`src/rtl/ccip_c0_read_gate.sv`:
```
// ccip_c0_read_gate: credit-limited gate for CCI-P channel 0 read requests.
// Arbiter requests land in a 2-entry skid buffer and are issued one per cycle
// while the FIU has room and the outstanding-read count is below the limit.
// Returning responses release credits. A drain handshake lets the wrapper
// quiesce the channel.
module ccip_c0_read_gate #(
  parameter int MAX_OUTSTANDING = 64,
  parameter int ADDR_W          = 42,
  parameter int MDATA_W         = 16
) (
  input  logic               clk,
  input  logic               reset_n,
  input  logic               req_valid,
  output logic               req_ready,
  input  logic [ADDR_W-1:0]  req_addr,
  input  logic [MDATA_W-1:0] req_mdata,
  output logic               c0tx_valid,
  output logic [ADDR_W-1:0]  c0tx_addr,
  output logic [MDATA_W-1:0] c0tx_mdata,
  input  logic               c0tx_almfull,
  input  logic               c0rx_rsp_valid,
  input  logic               drain_req,
  output logic               drained,
  output logic [7:0]         outstanding,
  output logic               rsp_underflow
);

  typedef enum logic [1:0] {
    ST_RUN   = 2'd0,
    ST_DRAIN = 2'd1,
    ST_DONE  = 2'd2
  } state_t;

  localparam logic [7:0] LP_MAX = 8'(MAX_OUTSTANDING);

  state_t               r_state;
  state_t               w_state_nxt;

  logic [ADDR_W-1:0]    r_skid_addr  [2];
  logic [MDATA_W-1:0]   r_skid_mdata [2];
  logic                 r_rd_ptr;
  logic                 r_wr_ptr;
  logic [1:0]           r_skid_cnt;

  // Holds req_ready low until the first clock after reset release.
  logic                 r_open;

  logic                 r_c0tx_valid;
  logic [ADDR_W-1:0]    r_c0tx_addr;
  logic [MDATA_W-1:0]   r_c0tx_mdata;
  logic [7:0]           r_outstanding;
  logic                 r_underflow;
  logic                 r_drained;

  logic                 w_accept;
  logic                 w_issue;
  logic                 w_skid_empty;

  // Ready and issue decisions use only registered state plus almfull, so an
  // accept and a pop can never both hit a full skid in one cycle.
  assign w_skid_empty = (r_skid_cnt == 2'd0);
  assign req_ready    = r_open && (r_state == ST_RUN) && (r_skid_cnt != 2'd2);
  assign w_accept     = req_valid && req_ready;
  assign w_issue      = !w_skid_empty && !c0tx_almfull && (r_outstanding < LP_MAX);

  assign c0tx_valid    = r_c0tx_valid;
  assign c0tx_addr     = r_c0tx_addr;
  assign c0tx_mdata    = r_c0tx_mdata;
  assign outstanding   = r_outstanding;
  assign rsp_underflow = r_underflow;
  assign drained       = r_drained;

  // Opens the request port one clock after reset is released.
  always_ff @(posedge clk or negedge reset_n) begin
    if (!reset_n) begin
      r_open <= 1'b0;
    end else begin
      r_open <= 1'b1;
    end
  end

  // Skid payload storage; contents are only meaningful while counted valid.
  always_ff @(posedge clk) begin
    if (w_accept) begin
      r_skid_addr[r_wr_ptr]  <= req_addr;
      r_skid_mdata[r_wr_ptr] <= req_mdata;
    end
  end

  // Skid pointers and occupancy; accept and pop together keep the count.
  always_ff @(posedge clk or negedge reset_n) begin
    if (!reset_n) begin
      r_rd_ptr   <= 1'b0;
      r_wr_ptr   <= 1'b0;
      r_skid_cnt <= 2'd0;
    end else begin
      if (w_accept) r_wr_ptr <= ~r_wr_ptr;
      if (w_issue)  r_rd_ptr <= ~r_rd_ptr;
      case ({w_accept, w_issue})
        2'b10:   r_skid_cnt <= r_skid_cnt + 2'd1;
        2'b01:   r_skid_cnt <= r_skid_cnt - 2'd1;
        default: r_skid_cnt <= r_skid_cnt;
      endcase
    end
  end

  // Registers the popped head onto the FIU request; payload holds between issues.
  always_ff @(posedge clk or negedge reset_n) begin
    if (!reset_n) begin
      r_c0tx_valid <= 1'b0;
      r_c0tx_addr  <= '0;
      r_c0tx_mdata <= '0;
    end else begin
      r_c0tx_valid <= w_issue;
      if (w_issue) begin
        r_c0tx_addr  <= r_skid_addr[r_rd_ptr];
        r_c0tx_mdata <= r_skid_mdata[r_rd_ptr];
      end
    end
  end

  // Outstanding-read credit counter with sticky underflow on a stray response.
  always_ff @(posedge clk or negedge reset_n) begin
    if (!reset_n) begin
      r_outstanding <= 8'd0;
      r_underflow   <= 1'b0;
    end else begin
      if (c0rx_rsp_valid && (r_outstanding == 8'd0)) r_underflow <= 1'b1;
      case ({w_issue, c0rx_rsp_valid})
        2'b10:   r_outstanding <= r_outstanding + 8'd1;
        2'b01:   if (r_outstanding != 8'd0) r_outstanding <= r_outstanding - 8'd1;
        default: r_outstanding <= r_outstanding;
      endcase
    end
  end

  // Drain FSM state register; drained mirrors entry into DONE.
  always_ff @(posedge clk or negedge reset_n) begin
    if (!reset_n) begin
      r_state   <= ST_RUN;
      r_drained <= 1'b0;
    end else begin
      r_state   <= w_state_nxt;
      r_drained <= (w_state_nxt == ST_DONE);
    end
  end

  // Drain FSM next-state: quiesce once nothing is buffered or in flight.
  always_comb begin
    w_state_nxt = r_state;
    case (r_state)
      ST_RUN: begin
        if (drain_req) w_state_nxt = ST_DRAIN;
      end
      ST_DRAIN: begin
        if (!drain_req) begin
          w_state_nxt = ST_RUN;
        end else if (w_skid_empty && (r_outstanding == 8'd0) && !w_issue) begin
          w_state_nxt = ST_DONE;
        end
      end
      ST_DONE: begin
        if (!drain_req) w_state_nxt = ST_RUN;
      end
      default: w_state_nxt = ST_RUN;
    endcase
  end

endmodule
```
`config.mk`:
```
export PLATFORM = ihp-sg13g2
export DESIGN_NAME = ccip_c0_read_gate
export DESIGN_NICKNAME = d
export VERILOG_FILES = /design/src/rtl/ccip_c0_read_gate.sv
export SDC_FILE = /design/constraint.sdc
export NUM_CORES = 1
export LEC_CHECK = 0
export ABC_AREA = 1
export BUFFER_PORTS_ARGS = -buffer_cell sg13g2_buf_2
export CAP_MARGIN = 10
export CORE_MARGIN = 22
export CORE_UTILIZATION = 56
export CTS_CLUSTER_DIAMETER = 100
export DETAILED_ROUTE_END_ITERATION = 7
export PLACE_DENSITY = 0.92
export SETUP_SLACK_MARGIN = 0.02
export SLEW_MARGIN = 20
export SYNTH_ARGS = -nofsm -noshare
export SYNTH_HDL_FRONTEND = slang
export SYNTH_SLANG_ARGS = --single-unit
```
`constraint.sdc`:
```
create_clock -name clk -period 1.4 [get_ports clk]
set_input_delay 0.21 -clock clk [delete_from_list [all_inputs] [get_ports clk]]
set_output_delay 0.21 -clock clk [all_outputs]
set_load 0.1 [all_outputs]
```
==> results_dict.tcl, run 1 <==
set metrics [dict create \
    run_status "finished with violations" \
    violations "max-fanout violations" \
    worst_ep_arrival_time_ns 1.55 \
    holdPathEnd "r_skid_addr[1][35]$_DFFE_PP_" \
    cts-root-buf "buf_8" \
    power_frac_comb_pct 31.0 \
    drtPass1Iterations 5 \
    layout-drive-gt1-share_pct 20.15 \
    pin_count 134 \
    cts.htree.levels 5 \
    reg2reg_from "r_skid_cnt[0]$_DFFE_PN0P_" \
    p_leak_nw 611.1 \
    drc 0 \
    worst-path-max-fanout 8 \
    final.setup_skew_ns 0.02045 \
    num_rows 43 \
    synth_warnings 1 \
    finalInstanceArea_mm2 0.01922 \
    worstSetupPathType "flop to flop" \
    pwr_density_cell_mw_per_mm2 1264 \
    finalSetupViolations 0 \
    yosys.area.top_type "dfrbpq_1" \
    clk_pin_slew_worst_paths_ns 0.03 \
    max_freq_mhz 768.2 \
    overflow 0 \
    gp_congestion 0.5161 \
    track_usage_pct 8.713 \
    drv_slew 0 \
    min_from "req_addr[35]" \
    synthFlopType "dfrbpq_1" \
    hp-class "input pin to flop" \
    clk_latency_ns 0.38 \
    synth_seq_cells 191 \
    yosysMostFrequentCell "o21ai_1" \
    placed_area_mm2 0.01745 \
    worstPathRequired_ns 1.65 \
    seq_area_frac_synth_pct 62.39 \
    whs_path_depth 3 \
    die_y_um 207.7 \
    grt_pass1_wl_mm 43.52 \
    slowest_stage "dfrbpq_2" \
    diodes 0 \
    syn_area_mm2 0.01500 \
    dpl.hpwl_mm 21.37 \
    r2r_end "outstanding[3]$_DFFE_PN0P_" \
    clock_sinks 191 \
    dieArea_mm2 0.04312 \
    routed-via-count 6737 \
    hold_viol 0 \
    start_kind "flop" \
    drtIter0Drc 301 \
    p_sw_mw 7.860 \
    vdd_drop_max_v 0.01643 \
    fin_crit_sh_pct 92.98 \
    p_sw_share_pct 32.35 \
    netlist_top_cells_count "239 x o21ai_1, 191 x dfrbpq_1, 186 x nand2_1" \
    maxCapViolCount 0 \
    nWellTaps 0 \
    max_slew_margin_pct 90.07 \
    holdWs_ns 0.04086 \
    syn2layout_area_growth_pct 28.13 \
    grt_pass1_vias 6615 \
    post-route-min-period_ns 1.302 \
    synth_top_cell_area_share_pct 62.39 \
    syn_inst 868 \
    path_cells "inv_4 -> nand2_2 -> nand3_1 -> nand2_2 -> inv_2 -> nand2b_1 -> nand2_1 -> buf_1 -> buf_1 -> nor2_1 -> a21oi_1" \
    post_drt_wl_per_cell_um 23.36 \
    seq_power_share_pct 48.3 \
    p_clk_share_pct 20.7 \
    cts_tree "built" \
    drt_wl_total_mm 28.75 \
    die_x_um 207.7 \
    final_util_pct 72.44 \
    core_area_mm2 0.02653 \
    start_util_pct 56.54 \
    final_antenna_net_count 0 \
    rr_worst_depth 11 \
    drt-vias-per-instance 5.473 \
    p_int_mw 16.43 \
    cpPeakStageDelay_ns 0.20 \
    fin_nets 1295 \
    synthTopCellsByArea "dfrbpq_1 62%, o21ai_1 14%, nand2_1 9.0%" \
    cts_buffers 49 \
    worst_pin_slew_ns 0.2489 \
    n_fill_cell 1123 \
    synth_cell_types 25 \
    syn_area_per_cell_um2 17.28 \
    drv_fanout 1 \
    critPathCaptureType "flop" \
    antenna_found_initial 0 \
    grt_max_degree 17 \
    port_buffers 133 \
    cts.path.max_buffers 3 \
    rrSetupSlack_ns 0.1 \
    rsz0062_at_grt "yes" \
]
==> registers in the layout (all words and copies together), names as in the netlist <==
register       flops
outstanding        8
r_state            1
r_wr_ptr           1
r_open             1
r_skid_cnt         2
r_skid_addr       84
c0tx_valid         1
r_rd_ptr           1
c0tx_mdata        16
c0tx_addr         42
rsp_underflow      1
drained            1
r_skid_mdata      32
==> power by group through the flow <==
| stage | Combinational, mW | Clock, mW | Sequential [mW] |
|---|---|---|---|
| floorplan | 3.06 | 0 | 14.3 |
| global route | 8.12 | 5.31 | 11.9 |
| detailed placement | 7.40 | 0 | 11.8 |
| finish | 7.53 | 5.03 | 11.7 |
| global placement | 7.17 | 0 | 11.7 |
| CTS | 7.47 | 5.08 | 11.7 |
==> worst max-delay path by stage <==
stage	end	from	slack, ns
after floorplan	r_skid_addr[0][16]$_DFFE_PP_	drained$_DFF_PN0_	-0.49
after global placement	c0tx_addr[28]$_DFFE_PN0P_	c0tx_almfull	0.10
after detailed placement	c0tx_addr[28]$_DFFE_PN0P_	r_skid_cnt[0]$_DFFE_PN0P_	0.06
after CTS	c0tx_addr[27]$_DFFE_PN0P_	r_skid_cnt[0]$_DFFE_PN0P_	0.03
after global routing	outstanding[3]$_DFFE_PN0P_	r_skid_cnt[0]$_DFFE_PN0P_	0.008
final	outstanding[3]$_DFFE_PN0P_	r_skid_cnt[0]$_DFFE_PN0P_	0.1
==> kinds of logic (layout without fill, tap and decap cells) <==
family	count (synthesis)	count (layout)	share of synthesized area [%]
buffers and inverters	130	377	6.170
AND/OR/NAND/NOR	287	287	15.18
flip-flops	191	191	62.39
XOR/XNOR	11	11	1.065
other	1	117	0.04839
AO/OA/AOI/OAI	247	247	15.03
multiplexers	1	1	0.1210
==> timing repair <==
item | 4_1_cts | 5_1_grt
setup endpoints to repair | 0 | 113
hold endpoints to repair | 2 | 11
resized for setup | 0 | 19
hold buffers | 1 | 10
setup buffers | 0 | 5
==> through the flow <==
step	worst slack, ns	TNS [ns]	std cells	power, mW
floorplan	-0.4863	-56.09	984	17.33
global placement	0.1025	0	1164	18.87
detailed placement	0.05872	0	1164	19.17
CTS	0.03342	0	1216	24.30
global route	0.008007	0	1231	25.34
finish	0.09832	0	1231	24.29
==> worst max-delay path, delay by kind of cell (launching register included) <==
kind / cells / cell delay (ns)
buf+inv: 4 / 0.45
simple gates: 6 / 0.47
flops: 1 / 0.20
compound gates: 1 / 0.06
==> per-layer routing <==
| metal | vias up | track usage, % | routed length [µm] |
|---|---|---|---|
| Metal1 | 3560 | - | - |
| Metal2 | 2995 | 23.33 | 16410 |
| Metal3 | 176 | 12.57 | 11420 |
| Metal4 | 6 | 0.2400 | 904 |
| Metal5 | - | 0 | 21 |
==> layout make-up <==
cell class | count | area (µm²) | share of cell area [%]
tie | 117 | 849.1 | 4.419
inverter | 75 | 420.9 | 2.191
clock buffer | 50 | 1511 | 7.865
sequential | 191 | 9366 | 48.74
timing repair buffer | 251 | 2332 | 12.13
clock inverter | 1 | 5.443 | 0.02833
multi-input combinational | 546 | 4732 | 24.62
==> layout by cell type (no fill, tap or decap), drive strengths merged, types with 4 or more instances in the layout <==
master	instances
buf	290
o21ai	239
nand2	195
dfrbpq	191
tiehi	117
inv	76
nand2b	61
nor2	14
xnor2	11
dlygate4sd3	11
nand3	9
a21oi	6
nor2b	4
Power figures use the tool's default switching activity.
==> run 2: changes to the inputs <==
GPL_ROUTABILITY_DRIVEN = 0   (was unset)
clock period = 1.2 ns   (was 1.4 ns; I/O delays follow)
==> run 2 against run 1 <==
Effect of this change: the flow finishes with violations (max-fanout violations, negative setup slack); setup slack worse by 0.24 ns; critical path depth down 2; largest cell class unchanged; sequential power is 18% higher; largest power group unchanged; combinational power rose by 31%.
==> results_dict.tcl, run 2 (synthesis results as in run 1) <==
set metrics [dict create \
    die_x_um 207.7 \
    final_common_cell "o21ai_1" \
    drt-vias-per-instance 5.708 \
    max_slew_margin_pct 89.55 \
    worstSetupPathType "flop to flop" \
    routed-via-count 7426 \
    layout-drive-gt1-share_pct 23.21 \
    fin_nets 1365 \
    clk_pin_slew_worst_paths_ns 0.03 \
    finalInstanceArea_mm2 0.02094 \
    pin_count 134 \
    drv_fanout 1 \
    port_buffers 133 \
    grt_pass1_vias 6953 \
    cts-root-buf "buf_8" \
    die_y_um 207.7 \
    drv_slew 0 \
    max_freq_mhz 747.4 \
    final_antenna_net_count 0 \
    drc 0 \
    final.setup_skew_ns 0.01386 \
    n_fill_cell 940 \
    diodes 0 \
    cts_buffers 49 \
    vdd_drop_max_v 0.03150 \
    path_cells "nor2_2 -> nand3_1 -> nand2_2 -> xnor2_1 -> inv_1 -> nor2_2 -> nand2_2 -> o21ai_1 -> xnor2_1" \
    finalSetupViolations 7 \
    antenna_found_initial 0 \
    drtIter0Drc 520 \
    pwr_density_cell_mw_per_mm2 1414 \
    start_kind "flop" \
    post_drt_wl_per_cell_um 26.42 \
    worst_pin_slew_ns 0.2620 \
    regMostFlops "r_skid_addr" \
    cts_tree "built" \
    multi_input_area_mm2 0.004766 \
    core_area_mm2 0.02653 \
    regArea_mm2 0.009377 \
    hold_viol 0 \
    grt_pass1_wl_mm 46.67 \
    cp_top_family "simple AND/OR/NAND/NOR gates" \
    drt_wl_total_mm 34.37 \
    timing.setup.tns_ns -0.6082 \
    run_status "finished with violations" \
    dieArea_mm2 0.04312 \
    largest_reg_flops 84 \
    start_util_pct 56.54 \
    clock_sinks 191 \
    cp_num_buf_inv 1 \
    rsz0062_at_grt "yes" \
    post-route-min-period_ns 1.338 \
    syn2layout_area_growth_pct 39.64 \
    drtPass1Iterations 4 \
    layout_common_cells "239 x o21ai_1, 180 x dfrbpq_1, 179 x nand2_1" \
    maxCapViolCount 0 \
    hp-class "input pin to flop" \
    cts.path.max_buffers 3 \
    setup_slack_ns -0.1380 \
    num_rows 43 \
    holdWs_ns 0.009498 \
    track_usage_pct 9.453 \
    clk_latency_ns 0.38 \
    p_leak_nw 552.2 \
    dpl.hpwl_mm 22.18 \
    grt_max_degree 17 \
    worst_ep_arrival_time_ns 1.58 \
    p_total_mw 29.62 \
    critPathCaptureType "flop" \
    nWellTaps 0 \
    worst-path-max-fanout 8 \
    placed_area_mm2 0.01772 \
    cpPeakStageDelay_ns 0.18 \
    overflow 0 \
    cts.htree.levels 5 \
    slowest_stage "dfrbpq_2" \
    violations "max-fanout violations, negative setup slack" \
    worstPathRequired_ns 1.44 \
    fin_crit_sh_pct 111.5 \
]
## run 2: per-layer routing
| metal | global-route usage, % | wire length (µm) |
|---|---|---|
| Metal5 | 0 | 2 |
| Metal4 | 0.4800 | 2096 |
| Metal3 | 12.79 | 12400 |
| Metal2 | 26.19 | 19870 |
## run 2: worst reg2reg max path: stages, from the launching register on
cell	delay, ns
dfrbpq_2	0.18
nor2_2	0.08
nand3_1	0.12
nand2_2	0.14
xnor2_1	0.15
inv_1	0.09
nor2_2	0.09
nand2_2	0.08
o21ai_1	0.15
xnor2_1	0.12
## run 2: stage by stage
stage / worst slack (ns) / util (%) / cells
2_1_floorplan: -0.6863 / - / 984
3_3_place_gp: 0.006001 / 66.82 / 1186
3_5_place_dp: -0.08051 / 66.82 / 1186
4_1_cts: -0.05764 / 74.89 / 1273
5_1_grt: -0.2235 / 78.95 / 1301
6_report: -0.1380 / 78.95 / 1301
## run 2: layout make-up
cell class	count	area share, %
Inverter	75	2.019
Tie cell	117	4.054
Sequential cell	191	44.77
Clock inverter	1	0.02599
Clock buffer	50	7.217
Timing Repair Buffer	321	19.15
Multi-Input combinational cell	546	22.76
## run 2: where the power goes
| group | internal, mW | total [mW] | switching (mW) |
|---|---|---|---|
| sequential | 12.7 | 13.8 | 1.13 |
| combinational | 3.15 | 9.87 | 6.72 |
| clock | 3.97 | 5.92 | 1.95 |
## run 2: final timing paths
path | endpoint | startpoint | cells after the start | slack [ns]
max | outstanding[6]$_DFFE_PN0P_ | outstanding[6]$_DFFE_PN0P_ | 9 | -0.14
min | r_skid_mdata[1][9]$_DFFE_PP_ | req_mdata[9] | 3 | 0.009
max reg2reg | outstanding[6]$_DFFE_PN0P_ | outstanding[6]$_DFFE_PN0P_ | 9 | -0.14
min reg2reg | r_skid_addr[1][23]$_DFFE_PP_ | r_skid_addr[1][23]$_DFFE_PP_ | 2 | 0.29
max in group asynchronous | r_rd_ptr$_DFFE_PN0P_ | reset_n | 2 | 0.76
min in group asynchronous | outstanding[7]$_DFFE_PN0P_ | reset_n | 1 | 0.10
## run 2: what timing repair did
action                     4_1_cts  5_1_grt
pin swaps                        6       37
setup buffers                    5       19
hold buffers                    31       11
gates resized for setup         23       96
hold endpoints to repair        54       14
setup endpoints to repair      147      124
